File: src/rtl/time_set_pkg.sv
// Shared types and constants for the front-panel time-setting controller.
package time_set_pkg;

  typedef enum logic [2:0] {
    IDLE    = 3'd0,
    EDIT_HH = 3'd1,
    EDIT_MM = 3'd2,
    EDIT_SS = 3'd3,
    LOAD    = 3'd4
  } state_e;

  localparam logic [1:0] FLD_NONE = 2'd0;
  localparam logic [1:0] FLD_HH   = 2'd1;
  localparam logic [1:0] FLD_MM   = 2'd2;
  localparam logic [1:0] FLD_SS   = 2'd3;

  localparam logic [7:0] HH_MAX = 8'h23;
  localparam logic [7:0] MS_MAX = 8'h59;

  // Display blink select for the field being edited in a given state.
  function automatic logic [1:0] field_of(state_e s);
    case (s)
      EDIT_HH: return FLD_HH;
      EDIT_MM: return FLD_MM;
      EDIT_SS: return FLD_SS;
      default: return FLD_NONE;
    endcase
  endfunction

endpackage

File: src/rtl/bcd_step.sv
// Combinational one-step BCD increment/decrement with wrap at MAX.
module bcd_step #(
  parameter logic [7:0] MAX = 8'h59
) (
  input  logic [7:0] value,
  input  logic       inc,
  input  logic       dec,
  output logic [7:0] result
);

  logic [3:0] tens;
  logic [3:0] units;
  logic       bad;

  assign tens  = value[7:4];
  assign units = value[3:0];
  // Out-of-range or non-BCD values snap to 00 on inc and MAX on dec.
  assign bad   = (tens > 4'd9) || (units > 4'd9) || (value > MAX);

  always_comb begin
    // NOTE: default first so every path assigns result and no latch is inferred.
    result = value;
    if (inc && !dec) begin
      if (bad || value == MAX)   result = 8'h00;
      else if (units == 4'd9)    result = {tens + 4'd1, 4'd0};
      else                       result = {tens, units + 4'd1};
    end else if (dec && !inc) begin
      if (bad || value == 8'h00) result = MAX;
      else if (units == 4'd0)    result = {tens - 4'd1, 4'd9};
      else                       result = {tens, units - 4'd1};
    end
  end

endmodule

File: src/rtl/time_set_ctrl.sv
// Edit FSM that walks HH/MM/SS with button pulses and loads the clock counter on commit.
module time_set_ctrl
  import time_set_pkg::*;
#(
  parameter int TIMEOUT_S = 10
) (
  input  logic       clk,
  input  logic       rst,
  input  logic       clk_1hz_tick,
  input  logic       btn_mode,
  input  logic       btn_inc,
  input  logic       btn_dec,
  input  logic [7:0] cur_hh,
  input  logic [7:0] cur_mm,
  input  logic [7:0] cur_ss,
  output logic       set_en,
  output logic       set_load,
  output logic [7:0] set_hh,
  output logic [7:0] set_mm,
  output logic [7:0] set_ss,
  output logic [1:0] edit_field
);

  localparam int CW = $clog2(TIMEOUT_S + 1);

  state_e          state, state_nxt;
  logic [CW-1:0]   to_cnt, cnt_nxt;
  logic [7:0]      hh_next, mm_next, ss_next;
  logic            any_btn;

  bcd_step #(.MAX(HH_MAX)) u_hh (.value(set_hh), .inc(btn_inc), .dec(btn_dec), .result(hh_next));
  bcd_step #(.MAX(MS_MAX)) u_mm (.value(set_mm), .inc(btn_inc), .dec(btn_dec), .result(mm_next));
  bcd_step #(.MAX(MS_MAX)) u_ss (.value(set_ss), .inc(btn_inc), .dec(btn_dec), .result(ss_next));

  assign any_btn = btn_mode | btn_inc | btn_dec;

  always_comb begin
    state_nxt = state;
    cnt_nxt   = to_cnt;
    case (state)
      IDLE: begin
        cnt_nxt = '0;
        if (btn_mode) state_nxt = EDIT_HH;
      end
      EDIT_HH, EDIT_MM, EDIT_SS: begin
        if (btn_mode) begin
          cnt_nxt   = '0;
          state_nxt = (state == EDIT_HH) ? EDIT_MM :
                      (state == EDIT_MM) ? EDIT_SS : LOAD;
        end else if (any_btn) begin
          cnt_nxt = '0;
        end else if (clk_1hz_tick) begin
          // Inactivity abandons the edit without a load strobe.
          if (to_cnt == CW'(TIMEOUT_S - 1)) begin
            cnt_nxt   = '0;
            state_nxt = IDLE;
          end else begin
            cnt_nxt = to_cnt + CW'(1);
          end
        end
      end
      default: begin
        cnt_nxt   = '0;
        state_nxt = IDLE;
      end
    endcase
  end

  // NOTE: sequential state uses <= so all registers update from pre-edge values.
  always_ff @(posedge clk or posedge rst) begin
    if (rst) begin
      state      <= IDLE;
      to_cnt     <= '0;
      set_en     <= 1'b0;
      set_load   <= 1'b0;
      edit_field <= FLD_NONE;
      set_hh     <= 8'h00;
      set_mm     <= 8'h00;
      set_ss     <= 8'h00;
    end else begin
      state      <= state_nxt;
      to_cnt     <= cnt_nxt;
      set_en     <= (state_nxt != IDLE);
      set_load   <= (state_nxt == LOAD);
      edit_field <= field_of(state_nxt);
      if (state == IDLE && btn_mode) begin
        set_hh <= cur_hh;
        set_mm <= cur_mm;
        set_ss <= cur_ss;
      end else if (!btn_mode) begin
        // Mode wins over inc/dec in the same cycle, so the field only steps without it.
        case (state)
          EDIT_HH: set_hh <= hh_next;
          EDIT_MM: set_mm <= mm_next;
          EDIT_SS: set_ss <= ss_next;
          default: ;
        endcase
      end
    end
  end

endmodule

File: config.mk
export PLATFORM = asap7
export DESIGN_NAME = time_set_ctrl
export DESIGN_NICKNAME = d
export VERILOG_FILES = /design/src/rtl/time_set_pkg.sv /design/src/rtl/bcd_step.sv /design/src/rtl/time_set_ctrl.sv
export SDC_FILE = /design/constraint.sdc
export NUM_CORES = 1
export LEC_CHECK = 0
export ABC_AREA = 0
export BUFFER_PORTS_ARGS = -buffer_cell BUFx2_ASAP7_75t_R
export CORE_MARGIN = 1.5
export CORE_UTILIZATION = 57
export CORNER = BC
export DETAILED_ROUTE_END_ITERATION = 8
export PLACE_DENSITY = 0.91
export SYNTH_ARGS = -nofsm -noshare
export SYNTH_HDL_FRONTEND = slang
export SYNTH_SLANG_ARGS = --single-unit
File: constraint.sdc
# times in ps, capacitances in fF
create_clock -name clk -period 237 [get_ports clk]
set_input_delay 23.7 -clock clk [delete_from_list [all_inputs] [get_ports clk]]
set_output_delay 23.7 -clock clk [all_outputs]
set_load 2 [all_outputs]
# Word-level counts from Yosys, hierarchy flattened

Cells that the tools add are included.
Widths: inputs -> output; s select.

Register bits: 35
Bits of input ports: 30
Output and inout port bits: 28
Logic and storage cells: 134

$add $sub $neg: 13
Magnitude comparators: 9
Eq/ne operators: 19
Mux-type cells: 41
Bitwise operators: 2
Reduce and logical (&&, ||, !) cells: 39

Operator list:

| operator            | count |
|---|---|
| $mux 8              | 27 |
| $add 4x1->4 const B | 7 |
| $gt 4x4->1 const B  | 6 |
| $logic_not 8->1     | 3 |
| $sub 4x1->4 const B | 6 |
| $mux 3              | 7 |
| $mux 4              | 5 |
| $eq 4x4->1 const B  | 4 |
| $eq 8x7->1 const B  | 2 |
| $gt 8x7->1 const B  | 2 |
| $reduce_and 5->1    | 3 |
| $eq 3x2->1 const B  | 4 |
| $logic_not 4->1     | 3 |
| $logic_or 1x1->1    | 12 |
| $reduce_bool 4->1   | 3 |
| $reduce_and 3->1    | 3 |
| $eq 8x6->1 const B  | 1 |
| $gt 8x6->1 const B  | 1 |
| $ne 4x2->1 const B  | 2 |
| $ne 4x4->1 const B  | 2 |
| $eq 3x1->1 const B  | 2 |
| $pmux 2 s3          | 1 |
| $pmux 3 s2          | 1 |
| $reduce_bool 2->1   | 3 |
| other kinds (8)     | 13 |

# Logic depth before layout (Yosys ltp)

Gate-level depths: netlist (run 1).

Depth in word-level cells: 10
Depth in mapped cells: 8
Depth with buffers taken out: 6

# By module

A second synthesis (run 1) with hierarchy kept.

Cells, all modules: 418
Area total of the unflattened synthesis: 49.441 sq um

By module, submodules not included:

| module              | instances | cells each | area an instance (sq um) | sequential area each (sq um) |
|---|---|---|---|---|
| time_set_ctrl       | 1         | 215        | 27.950                   | 12.131 |
| bcd_step (u_mm ...) | 2         | 64         | 6.853                    | 0.000 |
| bcd_step (u_hh)     | 1         | 75         | 7.786                    | 0.000 |

# Least setup slack after synthesis (run 1)

Ideal clock, no wire load.

Kind: register to register
Start point: register set_ss[6]
End point: register set_ss[3]
Setup time: 5.3 ps
Arrival time: 215.1 ps
Required time: 231.7 ps
Slack: 16.6 ps
Cell stages (with the launch flop): 8
Buffers on the path: 1
Period minus slack after synthesis: 220.4 ps
Cells stage by stage: DFFASRHQNx1 > OR2x2 > OR5x1 > AO21x1 > BUFx6f > OR4x1 > OA211x2 > OA22x2

Word-level cells in the longest chain between the ends: 10
Elaborated cells between the ends (all ways): 15
Those cells by class: order compare (2); eq/ne (1); mux (7); reduce/logical (5)

Ends and longest elaborated chain:

| item                                               | line                | source |
|---|---|---|
| from (decl)                                        | time_set_ctrl.sv:20 | `output logic [7:0] set_ss,` |
| from (signal assigned)                             | time_set_ctrl.sv:89 | `set_ss <= cur_ss;` |
| from (signal assigned)                             | time_set_ctrl.sv:95 | `EDIT_SS: set_ss <= ss_next;` |
| branches (longest 6 deep; another with $gt 8x7->1) | --                  |  |
| $mux 8 (*)                                         | bcd_step.sv:23      | `if (inc && !dec) begin` |
| $mux 8 (*)                                         | time_set_ctrl.sv:92 | `case (state)` |
| $mux 8 (*)                                         | time_set_ctrl.sv:90 | `end else if (!btn_mode) begin` |
| $mux 8 (*)                                         | time_set_ctrl.sv:86 | `if (state == IDLE && btn_mode) begin` |

Every way passes the cells marked *. The select of a mux whose other input is x is not followed.
A chain may end at the register's enable or synchronous reset.

# Final worst setup path (run 1)

Start point: register set_ss[0]
End point: register set_ss[3]

The elaborated chain is that of the path after synthesis.

==> results.tsv, run 1 <==
stage	metric	value	unit
timing	min_period	226	ps
route	ant_nets	0	
route	route.vias.total	3636	
setup_path	worstPathRequired	273	ps
timing	period_share	95.2	%
layout	final_util	69.7	%
setup_path	max_stage_delay	67	ps
global_route	grt_max_degree	29	
setup_path	crit_fanout	10	
route	via_per_inst	7.32	
logic_synthesis	synth_area_leaders	DFFASRHQNx1, AO21x1, OA21x2, AND2x2, INVx1	
clock_tree	cts_tree	done	
pwr	p_sw	777	uW
clock_tree	clock_sinks	32	
logic_synthesis	netlist_instances	343	
setup_path	end_kind	flop	
timing	rsz0062_at_grt	no	
timing	finalSetupViolCount	0	
timing	hold_viol_final	0	
route	drt-total-wl	948	um
timing	fin_worst_skew	3.14	ps
clock_tree	htree_levels	2	
clock_tree	numCtsBuffers	5	
layout	drive_gt1_share	39.5	%
die	die_w	11.5	um
clock_tree	cts_setup_buffers	0	
placed_design	pre_cts_ws	16.5	ps
die	coreArea	71.0	um2
route	dr_wl_m3	473	um
global_route	grt_pass1_wl	1510	um
die	fp.dieArea	133	um2
timing	setup_tns	0	ps
setup_path	crit_buf_inv	0	
layout	antenna_cells	0	
pwr	power_frac_comb	65.8	%
die	initial_core_util	58.3	%
logic_synthesis	netlist_area	41.3	um2
pwr	power_density	36700	nW/um2
setup_path	crit_chain	OR5x1 -> AO21x1 -> OR4x1 -> OA211x2 -> OA22x2	
layout	layout.nets	464	
pwr	cell_internal_pwr	1.04	mW
pwr	p_total	1.81	mW
clock_tree	root_buffer	BUFx2	
die	ios	58	
logic_synthesis	ys_types	37	
route	firstDrtPassIters	4	
timing	timing.final.ws_setup	11.3	ps
logic_synthesis	synth-async-reset-ratio	100	%
logic_synthesis	seq_area_frac_synth	29.3	%
route	drc	0	
logic_synthesis	synth_top_area_share	29.3	%
run_status	status	finished, final reports clean	
setup_path	critPathSlowestCell	DFFASRHQNx1	
timing	tightest_slew	95.2	ps
timing	slew_headroom	70.2	%
logic_synthesis	synth.ff_latch_count	32	
pwr	peakVddDrop	8.83	mV
setup_path	start_kind	flop	
logic_synthesis	avgSynthCellArea	0.121	um2
die	dieHeight	11.5	um
flow_run	maxCapViolCount	0	
logic_synthesis	synth_warnings	1	
clock_tree	clk_latency	38	ps
pwr	power_frac_seq	24.4	%
placed_design	dpl.hpwl	744	um
clock_tree	clk_pin_slew_worst_paths	24	ps
die	rows	31	
global_route	grt_usage	8.40	%
timing	final_max_slew_viol_count	0	
pwr	clockPowerShare	9.7	%
timing	max_clock_freq	4430	MHz
setup_path	critPathKind	reg2reg	
global_route	grt_pass1_vias	3285	
route	drt-m2-wl	333	um
clock_tree	cts_buffer_depth	2	
pwr	p_leak	27.1	nW
placed_design	placed_area	47.9	um2
route	drtIter0Drc	85	
logic_synthesis	synth_top_area_cell	DFFASRHQNx1	
placed_design	port_buffers	57	
layout	synthToLayoutAreaGrowth	19.6	%
layout	final_area	49.4	um2
placed_design	gp_congestion	0.594	
route	wl_per_cell	1.91	um
setup_path	crit_family	compound AO/OA/AOI/OAI gates	
route	wl_m4	103	um
setup_path	arrival	262	ps
logic_synthesis	synthFlopType	DFFASRHQNx1	
global_route	grt-ovfl-total	0	
hold_path	hold_path_class	in2async	
pwr	p_sw_share	42.8	%
## sequential cells by signal (all words and copies together), names as in the netlist
register,flops
set_hh,8
set_mm,8
set_ss,8
to_cnt,4
state,2
edit_field,1
set_en,1
## stage by stage
step                      instances  hold WS [ps]
final                           497          2.09
after global routing            497          1.53
after CTS                       496         0.339
after detailed placement        481          39.6
after global placement          481          39.1
after floorplan                 374          27.4
## area by class of cell
cell class                 count  area, um2
clock buffer                   8       1.01
fill                         389       21.5
inverter                      46       2.03
multi-input combinational    241       25.3
sequential                    32       12.1
tap                           62       1.81
tie                           32       1.40
timing repair buffer          76       5.76
## cell usage in the layout, fill, tap and decap left out, types with 10 or more instances in the layout
| master | netlist | final |
|---|---|---|
| BUFx2 | 20 | 70 |
| AND4x1 | 12 | 12 |
| AND3x1 | 21 | 21 |
| OA211x2 | 11 | 11 |
| BUFx3 | 1 | 10 |
| AO21x1 | 34 | 34 |
| NOR2x1 | 14 | 14 |
| TIEHIx1 | 1 | 32 |
| DFFASRHQNx1 | 32 | 32 |
| AND2x2 | 24 | 24 |
| NAND2x1 | 18 | 18 |
| INVx1 | 45 | 45 |
| OA21x2 | 26 | 26 |
| OR3x1 | 11 | 11 |
## synth_stat cells (5+ instances only)
master,count
AND2x2,24
AND3x1,21
AND4x1,12
AO21x1,34
AO221x1,6
AO22x1,8
AO32x1,5
AOI21x1,7
BUFx2,20
DFFASRHQNx1,32
INVx1,45
NAND2x1,18
NOR2x1,14
OA211x2,11
OA21x2,26
OR2x2,5
OR3x1,11
XNOR2x2,8
## per-layer routing
metal	global-route usage, %	share of wire, %
M7	0	0
M6	0	0
M5	2.24	3.9
M4	2.23	11
M3	17.7	50
M2	18.4	35
## what timing repair did
action | CTS | global route
hold endpoints to repair | 7 | 1
hold buffers | 7 | 1
gates resized for setup | 0 | 0
## power groups by stage
| stage | Combinational (mW) | Clock [mW] | Sequential (mW) |
|---|---|---|---|
| 2_1_floorplan | 1.07 | 0 | 0.381 |
| 3_3_place_gp | 1.17 | 0 | 0.443 |
| 3_5_place_dp | 1.18 | 0 | 0.448 |
| 4_1_cts | 1.19 | 0.178 | 0.441 |
| 5_1_grt | 1.24 | 0.185 | 0.451 |
| 6_report | 1.19 | 0.177 | 0.444 |
## cell families (layout without fill, tap and decap cells)
kind of cell | Yosys count | after routing | share of synthesized area, %
simple gates | 119 | 119 | 26.8
buf+inv | 69 | 130 | 9.34
other cells | 1 | 32 | 0.106
compound gates | 111 | 111 | 30.1
flops | 32 | 32 | 29.3
xor+xnor | 11 | 11 | 4.27
## worst register-to-register path, stage by stage (launching register included)
cell and delay, ps:
DFFASRHQNx1 67, OR5x1 47, AO21x1 36, OR4x1 31, OA211x2 25, OA22x2 19
## final timing paths
path                            from         to  slack (ps)  depth (start not counted)
max in group asynchronous        rst  set_mm[0]         172                          3
hold reg to reg            set_mm[1]  set_mm[1]          52                          1
min in group clk           cur_hh[1]  set_hh[1]           5                          2
setup / recovery           set_ss[0]  set_ss[3]          11                          5
hold / removal                   rst  set_ss[6]           2                          2
setup reg to reg           set_ss[0]  set_ss[3]          11                          5
No activity file was read; power rests on OpenSTA's default activity.
==> run 2: changes to the inputs <==
--- a/config.mk
+++ b/config.mk
@@ -8,10 +8,12 @@
 export ABC_AREA = 0
 export BUFFER_PORTS_ARGS = -buffer_cell BUFx2_ASAP7_75t_R
 export CORE_MARGIN = 1.5
-export CORE_UTILIZATION = 57
+export CORE_UTILIZATION = 59
 export CORNER = BC
 export DETAILED_ROUTE_END_ITERATION = 8
-export PLACE_DENSITY = 0.91
+export PLACE_DENSITY = 0.92
 export SYNTH_ARGS = -nofsm -noshare
 export SYNTH_HDL_FRONTEND = slang
+export SYNTH_HIERARCHICAL = 1
+export SYNTH_MINIMUM_KEEP_SIZE = 0
 export SYNTH_SLANG_ARGS = --single-unit
==> run 2 against run 1 <==
Against the previous run: design area increased by 17%; via count increased by 14%; die area increased by 11%; cell count increased by 18%; critical path type unchanged; critical endpoint is now set_ss[6]; largest cell class unchanged; largest power group unchanged.
==> results.tsv, run 2 <==
stage	metric	value	unit
run_status	status	finished, final reports clean	
clock_tree	cts_hold_buf	0	
logic_synthesis	synthFlopType	DFFASRHQNx1	
layout	top_regs	set_hh: 8 flops, set_mm: 8 flops, set_ss: 8 flops	
route	firstDrtPassIters	4	
setup_path	worstPathRequired	271	ps
die	initial_core_util	60.8	%
timing	timing.hold.ws	3.89	ps
placed_design	placed_area	56.6	um2
route	wl_per_cell	1.88	um
route	drt-total-wl	1100	um
global_route	globalRoutem4Util	2.33	%
setup_path	crit_fanout	6	
global_route	grt_pass1_vias	3789	
logic_synthesis	netlist_area	49.4	um2
layout	final_area	57.8	um2
logic_synthesis	synth_top_area_cell	DFFASRHQNx1	
clock_tree	root_buffer	BUFx2	
clock_tree	numCtsBuffers	5	
timing	min_period	235	ps
global_route	grtUsagem3	19.3	%
setup_path	critPathKind	reg2reg	
route	via_per_inst	7.13	
flow_run	maxCapViolCount	0	
logic_synthesis	synth_area_leaders	DFFASRHQNx1, AOI21x1, NAND2x1, INVx1, OA211x2	
logic_synthesis	synth_compound_area_share	30.3	%
global_route	grt.busiest_layer	M2	
global_route	grt_max_degree	33	
hold_path	hold_path_class	in2async	
setup_path	r2r-end	set_ss[6]	
pwr	p_leak	32.1	nW
route	route.vias.total	4162	
clock_tree	clock_sinks	32	
logic_synthesis	synth.ff_latch_count	32	
timing	period_share	99.2	%
logic_synthesis	ys_types	38	
placed_design	dpl.hpwl	865	um
layout	drive_gt1_share	38.4	%
logic_synthesis	synth-async-reset-ratio	100	%
layout	mostFrequentLayoutCell	INVx1	
timing	slew_headroom	73.5	%
global_route	use_m2	19.3	%
pwr	peakVddDrop	8.86	mV
clock_tree	cts_tree	done	
clock_tree	clk_pin_slew_worst_paths	24	ps
route	drc	0	
logic_synthesis	seq_area_frac_synth	24.5	%
logic_synthesis	synth_comb_area_leader	compound AO/OA/AOI/OAI gates	
route	drtIter0Drc	132	
setup_path	r2r_setup_slack	2	ps
clock_tree	htree_levels	2	
setup_path	r2r_start	set_ss[1]	
timing	timing.final.ws_setup	1.92	ps
placed_design	gp_congestion	0.578	
global_route	grt-ovfl-total	0	
layout	layout.nets	547	
timing	finalSetupViolCount	0	
timing	fin_worst_skew	2.87	ps
logic_synthesis	synth_fa_ha_area_share	0	%
timing	hold_viol_final	0	
die	fp.dieArea	148	um2
die	ios	58	
logic_synthesis	yosys.area_share.simple	24.8	%
setup_path	arrival	269	ps
logic_synthesis	synth_common_cells	INVx1, NAND2x1, AOI21x1, DFFASRHQNx1, OA211x2	
route	ant_nets	0	
setup_path	critPathLaunch	set_ss[1]	
logic_synthesis	netlist_instances	418	
clock_tree	clk_latency	39	ps
die	dieHeight	12.2	um
pwr	power_density	35100	nW/um2
layout	synthToLayoutAreaGrowth	16.9	%
placed_design	port_buffers	57	
logic_synthesis	synth_warnings	35	
clock_tree	cts_buffer_depth	2	
layout	layout_common_cells	INVx1, BUFx2, NAND2x1	
layout	final_util	71.1	%
layout	antenna_cells	0	
timing	final_max_slew_viol_count	0	
die	die_w	12.2	um
setup_path	start_kind	flop	
global_route	grt_usage	8.89	%
setup_path	crit_path_end	set_ss[6]	
placed_design	pre_cts_ws	6.43	ps
die	coreArea	81.3	um2
timing	tightest_slew	84.8	ps
timing	max_clock_freq	4250	MHz
logic_synthesis	avgSynthCellArea	0.118	um2
logic_synthesis	synthXorXnorAreaFrac	7.49	%
timing	rsz0062_at_grt	yes	
setup_path	worstRegToRegCells	9	
global_route	grt_pass1_wl	1790	um
die	rows	33	
layout	fillers	428	
logic_synthesis	synth_top_area_share	24.5	%
logic_synthesis	synth_most_common_cell	INVx1	
pwr	p_total	2.03	mW
setup_path	end_kind	flop	
run 2: cell types whose count changed after synthesis, moves of 11 or more:
| cell | change |
|---|---|
| AND2x2 | -12 |
| AO21x1 | -18 |
| AOI21x1 | +27 |
| BUFx2 | -11 |
| INVx1 | +29 |
| NAND2x1 | +21 |
| OA211x2 | +16 |
| XNOR2x2 | +11 |
run 2: routing by layer:
metal  routed length (um)  vias to the layer above
M1                      -                     1602
M2                    373                     2208
M3                    575                      316
M4                    119                       36
M5                     30                        0
M6                      0                        0
M7                      0                        -
run 2: area by class of cell:
class / instances / area (um2) / share of cell area (%)
tap: 66 / 1.92 / 3.33
clock buffer: 8 / 1.01 / 1.74
inverter: 76 / 3.50 / 6.05
timing repair buffer: 88 / 6.93 / 12.0
multi-input combinational: 282 / 30.9 / 53.5
tie: 32 / 1.40 / 2.42
sequential: 32 / 12.1 / 21.0
run 2: cells by family (layout without fill, tap and decap cells):
family / count (synthesis) / in the layout
other: 1 / 32
buffers and inverters: 103 / 172
DFF: 32 / 32
AOI/OAI and AO/OA: 129 / 129
and+or+nand+nor: 130 / 130
xor gates and xnor gates: 23 / 23
run 2: per-stage QoR:
step	instances	TNS, ps
3_3_place_gp	574	0
6_report	584	0
2_1_floorplan	449	0
5_1_grt	584	-1.22
3_5_place_dp	574	0
4_1_cts	582	0
run 2: worst min path at each step:
stage	end	slack, ps	cells after the start
after CTS	set_hh[0]	7	3
after global routing	set_hh[0]	5	3
after global placement	set_hh[5]	39	1
after detailed placement	set_ss[4]	39	1
after floorplan	set_ss[3]	38	1
final	set_hh[0]	4	3
run 2: what timing repair did:
item                                    in CTS  in global routing
setup buffers                                0                  2
endpoints found under the setup margin       0                  4
resized for setup                            0                  4
run 2: report_power, final:
group	internal, mW	switching [mW]	total (mW)
clock network	0.104	0.0743	0.178
registers	0.327	0.0787	0.405
logic	0.681	0.763	1.44
total	1.11	0.916	2.03
run 2: worst max-delay path, stage by stage (launching register included):
cell	delay, ps
DFFASRHQNx1	50
INVx2	16
OR3x1	30
OR5x1	38
OA21x2	22
OA21x2	16
AO221x2	24
INVx1	6
OA211x2	19
AOI21x1	7
